File: src/rtl/alu_exec.sv
// Multi-cycle ALU: reads two operands from an external register file, executes, writes back.
// Optional define ALU_EXEC_FLAGS_EN adds registered zero/carry flag outputs.
module alu_exec #(
    parameter int DW = 8,
    parameter int AW = 4
) (
    input  logic          clk,
    input  logic          rst_n,
    input  logic          op_valid,
    output logic          op_ready,
    input  logic [2:0]    opcode,
    input  logic [AW-1:0] rd,
    input  logic [AW-1:0] rs1,
    input  logic [AW-1:0] rs2,
    output logic [AW-1:0] rf_addr_r,
    input  logic [DW-1:0] rf_data,
    output logic          rf_we,
    output logic [AW-1:0] rf_addr_w,
    output logic [DW-1:0] rf_wdata,
    output logic          done,
    output logic [DW-1:0] result
`ifdef ALU_EXEC_FLAGS_EN
    ,
    output logic          flag_z,
    output logic          flag_c
`endif
);

    typedef enum logic [2:0] {IDLE, RDA, RDB, EXE, WB} state_e;
    typedef enum logic [2:0] {
        OP_ADD, OP_SUB, OP_AND, OP_OR, OP_XOR, OP_SHL, OP_SHR, OP_MOV
    } alu_op_e;

    state_e          state, state_nxt;
    alu_op_e         opcode_q;
    logic [AW-1:0]   rd_q, rs1_q, rs2_q;
    logic [DW-1:0]   op_a, op_b;
    logic [DW-1:0]   alu_res;

    // NOTE: sequential state uses non-blocking (<=) so every register samples pre-edge values.
    always_ff @(posedge clk or negedge rst_n) begin
        if (!rst_n) begin
            state    <= IDLE;
            opcode_q <= OP_ADD;
            rd_q     <= '0;
            rs1_q    <= '0;
            rs2_q    <= '0;
            op_a     <= '0;
            op_b     <= '0;
            result   <= '0;
        end else begin
            state <= state_nxt;
            case (state)
                IDLE: if (op_valid) begin
                    opcode_q <= alu_op_e'(opcode);
                    rd_q     <= rd;
                    rs1_q    <= rs1;
                    rs2_q    <= rs2;
                end
                RDA:     op_a   <= rf_data;
                RDB:     op_b   <= rf_data;
                EXE:     result <= alu_res;
                default: ;
            endcase
        end
    end

    // NOTE: every always_comb output gets a default first, so no path can infer a latch.
    always_comb begin
        state_nxt = state;
        op_ready  = 1'b0;
        rf_addr_r = '0;
        rf_we     = 1'b0;
        rf_addr_w = '0;
        rf_wdata  = '0;
        done      = 1'b0;
        case (state)
            IDLE: begin
                op_ready = 1'b1;
                if (op_valid) state_nxt = RDA;
            end
            RDA: begin
                rf_addr_r = rs1_q;
                state_nxt = RDB;
            end
            RDB: begin
                rf_addr_r = rs2_q;
                state_nxt = EXE;
            end
            EXE: state_nxt = WB;
            WB: begin
                rf_we     = 1'b1;
                rf_addr_w = rd_q;
                rf_wdata  = result;
                done      = 1'b1;
                state_nxt = IDLE;
            end
            default: state_nxt = IDLE;
        endcase
    end

    always_comb begin
        alu_res = '0;
        case (opcode_q)
            OP_ADD: alu_res = op_a + op_b;
            OP_SUB: alu_res = op_a - op_b;
            OP_AND: alu_res = op_a & op_b;
            OP_OR:  alu_res = op_a | op_b;
            OP_XOR: alu_res = op_a ^ op_b;
            OP_SHL: alu_res = {op_a[DW-2:0], 1'b0};
            OP_SHR: alu_res = {1'b0, op_a[DW-1:1]};
            OP_MOV: alu_res = op_a;
            default: alu_res = '0;
        endcase
    end

`ifdef ALU_EXEC_FLAGS_EN
    logic [DW:0] ext_sum, ext_diff;
    logic        alu_c;

    assign ext_sum  = {1'b0, op_a} + {1'b0, op_b};
    assign ext_diff = {1'b0, op_a} - {1'b0, op_b};

    // Carry is the 9th sum bit for ADD, the borrow for SUB, and the shifted-out bit for shifts.
    always_comb begin
        alu_c = 1'b0;
        case (opcode_q)
            OP_ADD:  alu_c = ext_sum[DW];
            OP_SUB:  alu_c = ext_diff[DW];
            OP_SHL:  alu_c = op_a[DW-1];
            OP_SHR:  alu_c = op_a[0];
            default: alu_c = 1'b0;
        endcase
    end

    always_ff @(posedge clk or negedge rst_n) begin
        if (!rst_n) begin
            flag_z <= 1'b0;
            flag_c <= 1'b0;
        end else if (state == EXE) begin
            flag_z <= (alu_res == '0);
            flag_c <= alu_c;
        end
    end
`endif

endmodule

File: config.mk
export PLATFORM = asap7
export DESIGN_NAME = alu_exec
export DESIGN_NICKNAME = d
export VERILOG_FILES = /design/src/rtl/alu_exec.sv
export SDC_FILE = /design/constraint.sdc
export NUM_CORES = 1
export LEC_CHECK = 0
export ABC_CLOCK_PERIOD_IN_PS = 460
export BUFFER_PORTS_ARGS = -buffer_cell BUFx2_ASAP7_75t_R
export CAP_MARGIN = 20
export CORE_MARGIN = 1.5
export CORE_UTILIZATION = 58
export CORNER = TC
export DETAILED_ROUTE_END_ITERATION = 8
export PLACE_DENSITY = 0.83
export SLEW_MARGIN = 0
export SYNTH_ARGS = -nofsm -noshare
export SYNTH_HDL_FRONTEND = slang
export SYNTH_SLANG_ARGS = --single-unit
File: constraint.sdc
# times in ps, capacitances in fF
create_clock -name clk -period 460 [get_ports clk]
set_clock_uncertainty 5 [all_clocks]
set_input_delay 23 -clock clk [delete_from_list [all_inputs] [get_ports clk]]
set_output_delay 23 -clock clk [all_outputs]
set_load 1 [all_outputs]
* After elaboration in Yosys (flattened, before gate mapping)
Cells that the tools add are included.
** Operators by class
- $add $sub $neg :: 2
- Equality and inequality tests :: 12
- Mux-type cells :: 8
- Bitwise gates (word level) :: 3
- Reduce and logical (&&, ||, !) cells :: 3
** Operators by type and width (number)
- one-hot mux 8 bit (8 select lines) :: 1
- equality test 3 bit (second input constant) :: 5
- equality test 3 x 2 -> 1 bit (second input constant) :: 4
- one-hot mux 3 bit (4 select lines) :: 1
- adder 8 bit :: 1
- AND 8 bit :: 1
- two-way mux 8 bit :: 1
- OR 8 bit :: 1
- one-hot mux 4 bit (2 select lines) :: 1
- subtractor 8 bit :: 1
- XOR 8 bit :: 1
- equality test 3 x 1 -> 1 bit (second input constant) :: 2
- zero test 3 bit :: 2
- two-way mux 4 bit :: 1
- two-way mux 3 bit :: 1
- two-way mux 1 bit :: 2
- inequality test 2 bit (second input constant) :: 1
- AND reduction 2 bit :: 1
** Word-level totals
- Flip-flop bits (word level) :: 42
- Bits of input ports :: 26
- Logic and storage cells :: 36

* Longest topological paths before layout
- Depth in word-level cells :: 2
- Depth in mapped cells :: 12

* Worst setup path before layout
No wires, ideal clock.
- Path kind :: reg2reg
- Start :: register op_b[0]
- End :: register result[6]
- Arrival :: 345.1 ps
- Data required time :: 436.0 ps
- Slack :: 90.9 ps
- Cell stages (with the launch flop) :: 11
- Period minus slack after synthesis :: 369.1 ps
- Path through :: DFFASRHQNx1 > BUFx6f > AO32x1 > NOR2x1 > FAx1 > INVx1 > MAJx2 > MAJx2 > MAJx2 > AND5x1 > OA31x2
** On the way
- Longest elaborated chain between the ends :: 2
- Elaborated cells between the ends (all ways) :: 3
- Those cells by class :: 2 x add/sub; 1 x mux
** Ends and longest elaborated chain
- start: declaration :: line 37 : logic [DW-1:0] op_a, op_b;
- start signal: assignment :: line 61 : RDB: op_b <= rf_data;
- subtractor 8 bit / adder 8 bit (equally long branches) :: line 106, 105
- one-hot mux 8 bit (8 select lines) * :: line 104 : case (opcode_q)
- end signal: assignment :: line 62 : EXE: result <= alu_res;
- end: declaration :: line 21 : output logic [DW-1:0] result
Every way passes the cells marked *; elsewhere a longest branch is shown, timed or not.
A chain may end at the register's enable or synchronous reset.

* Final worst setup path
- Start :: register opcode_q[2]
- End :: register result[6]
** On the way
- Longest elaborated chain between the ends :: 2
- Elaborated cells between the ends (all ways) :: 9
- Those cells by class :: 7 x eq/ne; 1 x mux; 1 x reduce/logical
** Ends and longest elaborated chain
- start: declaration :: line 35 : alu_op_e opcode_q;
- start signal: assignment :: line 55 : opcode_q <= alu_op_e'(opcode);
- equality test 3 bit (tied with other cells) :: line 104
- one-hot mux 8 bit (8 select lines) * :: line 104
Marked as above.

==> run_results.csv <==
group,metric,value,unit
clock_network,ctsHoldBuffers,48,
clock_network,clock_sinks,42,
logic_synthesis,synth_adder_area_share,0.0162,
routing,num_vias,3543,
power,power_frac_clock,0.060,
cells_and_area,finalInstanceArea,54.7,sq um
outcome,status,"complete, no violations",
cells_and_area,final_common_cell,"BUFx2",
power,p_comb_frac,0.670,
clock_network,cts_resized,0,
critical_path,reg2reg_to,"result[6]",
global_route,overflow,0,
critical_path,slowest_delay,88,ps
logic_synthesis,synth_seq_cells,42,
critical_path,cp_cell_sequence,"INVx1 -> OA31x2 -> NOR2x1 -> FAx1 -> INVx1 -> MAJx2 -> MAJx2 -> MAJx2 -> NOR2x1 -> OA31x2",
clock_network,cts_setup_buffers,0,
power,totalPowerFinal,0.000976,W
critical_path,worstPathMaxFanout,8,
logic_synthesis,synth.avg_cell_area,0.132,sq um
die,fp.dieArea,140,sq um
timing,max_slew_margin,0.404,
critical_path,worst-path-buf-inv,2,
clock_network,clockBufferDepth,2,
routing,wire_per_inst,1.64,microns
logic_synthesis,synth_compound_area_frac,0.270,
logic_synthesis,synth_simple_gate_area_share,0.212,
cells_and_area,antenna_cells,0,
global_route,grt_pass1_vias,3210,
critical_path,required,495,ps
critical_path,rrSetupSlack,49,ps
critical_path,critPathArrivalTime,446,ps
routing,dr.first_iter.drc_count,99,
timing,fin_ws,49.1,ps
routing,drt-total-wl,876,microns
die,core,75.6,sq um
critical_path,critPathSlowestCell,"DFFASRHQNx1",
clock_network,cts.clk_slew.worst_paths,41,ps
clock_network,cts_tree,"built",
critical_path,cp_num_cells,10,
routing,vias_per_cell,6.65,
timing,rsz0062_at_grt,"false",
cells_and_area,fillers,396,
timing,fin_crit_sh,0.893,
placed_design,dp_slack,59.8,ps
placed_design,post-dp-hpwl,620,microns
critical_path,r2r_cells,10,
logic_synthesis,synth-xor-area-share,0.0550,
timing,hold_violations,0,
placed_design,place_area,50.4,sq um
global_route,grt_max_degree,43,
critical_path,worstSetupStartpoint,"opcode_q[2]",
critical_path,cp_common_cell,"MAJx2",
power,seq_power_share,0.269,
die,start_util,0.596,
critical_path,worst_setup_path_start_kind,"register",
routing,dr.pass1.iters,4,
die,die_x,11.8,microns
cells_and_area,multiInputGateArea,24.9,sq um
power,intPower,0.000538,W
cells_and_area,finalNetCount,495,
clock_network,htree_levels,2,
power,cellLeakagePower,36.3,nW
logic_synthesis,yosysSeqAreaShare,0.354,
cells_and_area,drive_gt1_frac,0.360,
critical_path,endpoint_kind,"register",
logic_synthesis,ys_types,42,
critical_path,critPathTopFamily,"adder cells",
timing,drv_slew,0,
clock_network,clk_latency,56,ps
critical_path,crit_end,"result[6]",
placed_design,portBuffers,52,
power,p_switching,0.000438,W
clock_network,cts_root_buffer,"BUFx2",
cells_and_area,final_cell_mix,"BUFx2, NOR2x1, AO21x1",
power,p_sw_frac,0.449,
die,die_height,11.8,microns
flow_run,maxCapViolations,0,
power,peakVddDrop,4.15,mV
clock_network,cts_buffers,5,
global_route,grt_pass1_wl,1460,microns
timing,fin_setup_tns,0,ps
placed_design,gp_congestion,0.543,
routing,ant_nets,0,
timing,min_period,411,ps
critical_path,path_class,"register to register",
timing,tightest_slew,191,ps
die,ioPinCount,53,
logic_synthesis,syn_area,45.0,sq um
timing,max_freq,2430,MHz
power,p_per_area,17900,nW/um^2
logic_synthesis,synth_cells,342,
critical_path,r2r_start,"opcode_q[2]",
cells_and_area,syn2layout_area_growth,21.4,%
logic_synthesis,ys_warn_count,1,
cells_and_area,register_area,15.9,sq um
worst_hold_path,hp-class,"primary input to async pin",
routing,drc_errors,0,
timing,finalSetupViolations,0,
die,fp-row-count,32,
global_route,grt_usage,0.0784,
logic_synthesis,synth_comb_area_leader,"compound AO/OA/AOI/OAI gates",
[cell families after synthesis]
| family | Yosys count |
|---|---|
| xor+xnor | 15 |
| compound gates | 110 |
| fa+ha+maj | 5 |
| buf+inv | 62 |
| other cells | 1 |
| simple gates | 107 |
| flops | 42 |
[power by group through the flow]
stage,sequential (W),clock (W),combinational (W)
3_5_place_dp,0.000266,0,0.000644
3_3_place_gp,0.000265,0,0.000636
4_1_cts,0.000262,0.0000595,0.000652
5_1_grt,0.000268,0.0000625,0.000686
6_report,0.000263,0.0000588,0.000654
2_1_floorplan,0.000229,0,0.000629
[worst min-delay path by stage]
stage                     startpoint   endpoint  slack [ps]  cells past startpoint
after floorplan                rst_n    op_a[0]          -3                      0
after global placement        rs2[0]   rs2_q[0]          43                      2
after detailed placement      rs2[0]   rs2_q[0]          43                      2
after CTS                   op_valid   state[0]           3                      3
after global routing        op_valid   state[0]           2                      3
final                          rst_n  result[1]           3                      2
[sequential cells by signal, summed over array words and instances, names as in the netlist]
| signal | cells |
|---|---|
| op_b | 8 |
| state | 3 |
| rs1_q | 4 |
| rs2_q | 4 |
| op_a | 8 |
| result | 8 |
| rd_q | 4 |
| opcode_q | 3 |
[synth_stat cells, drive strengths merged]
| cell | instances | area (sq um) |
|---|---|---|
| AO32 | 6 | 0.700 |
| OR4 | 1 | 0.102 |
| AO221 | 2 | 0.292 |
| NAND3 | 1 | 0.160 |
| XOR2 | 8 | 1.30 |
| TIEHI | 1 | 0.0437 |
| AO33 | 2 | 0.292 |
| OR2 | 3 | 0.262 |
| AO211 | 1 | 0.233 |
| AO21 | 50 | 4.37 |
| OA211 | 10 | 1.17 |
| OA222 | 4 | 0.700 |
| AND2 | 6 | 0.525 |
| AND5 | 2 | 0.233 |
| NAND2 | 17 | 1.49 |
| OA22 | 2 | 0.292 |
| XNOR2 | 7 | 1.18 |
| AND4 | 2 | 0.204 |
| NOR2 | 51 | 4.46 |
| AOI21 | 11 | 1.28 |
| MAJ | 4 | 0.525 |
| AOI211 | 1 | 0.175 |
| AND3 | 10 | 0.875 |
| OA21 | 9 | 0.919 |
| DFFASRHQN | 42 | 15.9 |
| AO22 | 4 | 0.525 |
| INV | 35 | 1.59 |
| AOI22 | 2 | 0.292 |
| OR3 | 14 | 1.24 |
| OAI21 | 3 | 0.350 |
| BUF | 27 | 2.55 |
| OA31 | 2 | 0.437 |
| OAI22 | 1 | 0.146 |
| FA | 1 | 0.204 |
[area by class of cell]
class	count	share of cell area
inverter	35	0.0291
tap	64	0.0341
clock inverter	1	0.00213
clock buffer	7	0.0112
sequential	42	0.291
timing repair buffer	105	0.142
tie	42	0.0336
multi-input combinational	237	0.456
[worst reg2reg max path, delay by kind of cell (launching register included)]
| family | cells | stage delay, ps |
|---|---|---|
| buffers and inverters | 2 | 66 |
| adders and majority gates | 4 | 133 |
| DFF | 1 | 88 |
| AOI/OAI and AO/OA | 2 | 75 |
| and+or+nand+nor | 2 | 29 |
[stage by stage]
step                      std cells  hold WS (ps)   util
final                           533          2.90  0.723
after global routing            533          1.78  0.723
after CTS                       533          3.38  0.723
after detailed placement        477          42.7  0.667
after global placement          477          42.5  0.667
after floorplan                 383         -3.16      -
[metal layers]
layer  track usage  up-vias  routed length [microns]
M1               -     1373                        -
M3           0.157      277                      426
M2           0.184     1866                      310
M5          0.0241        0                       38
M6               0        0                        0
M4          0.0191       27                      100
M7               0        -                        0
(Power assumes the default switching activity.)
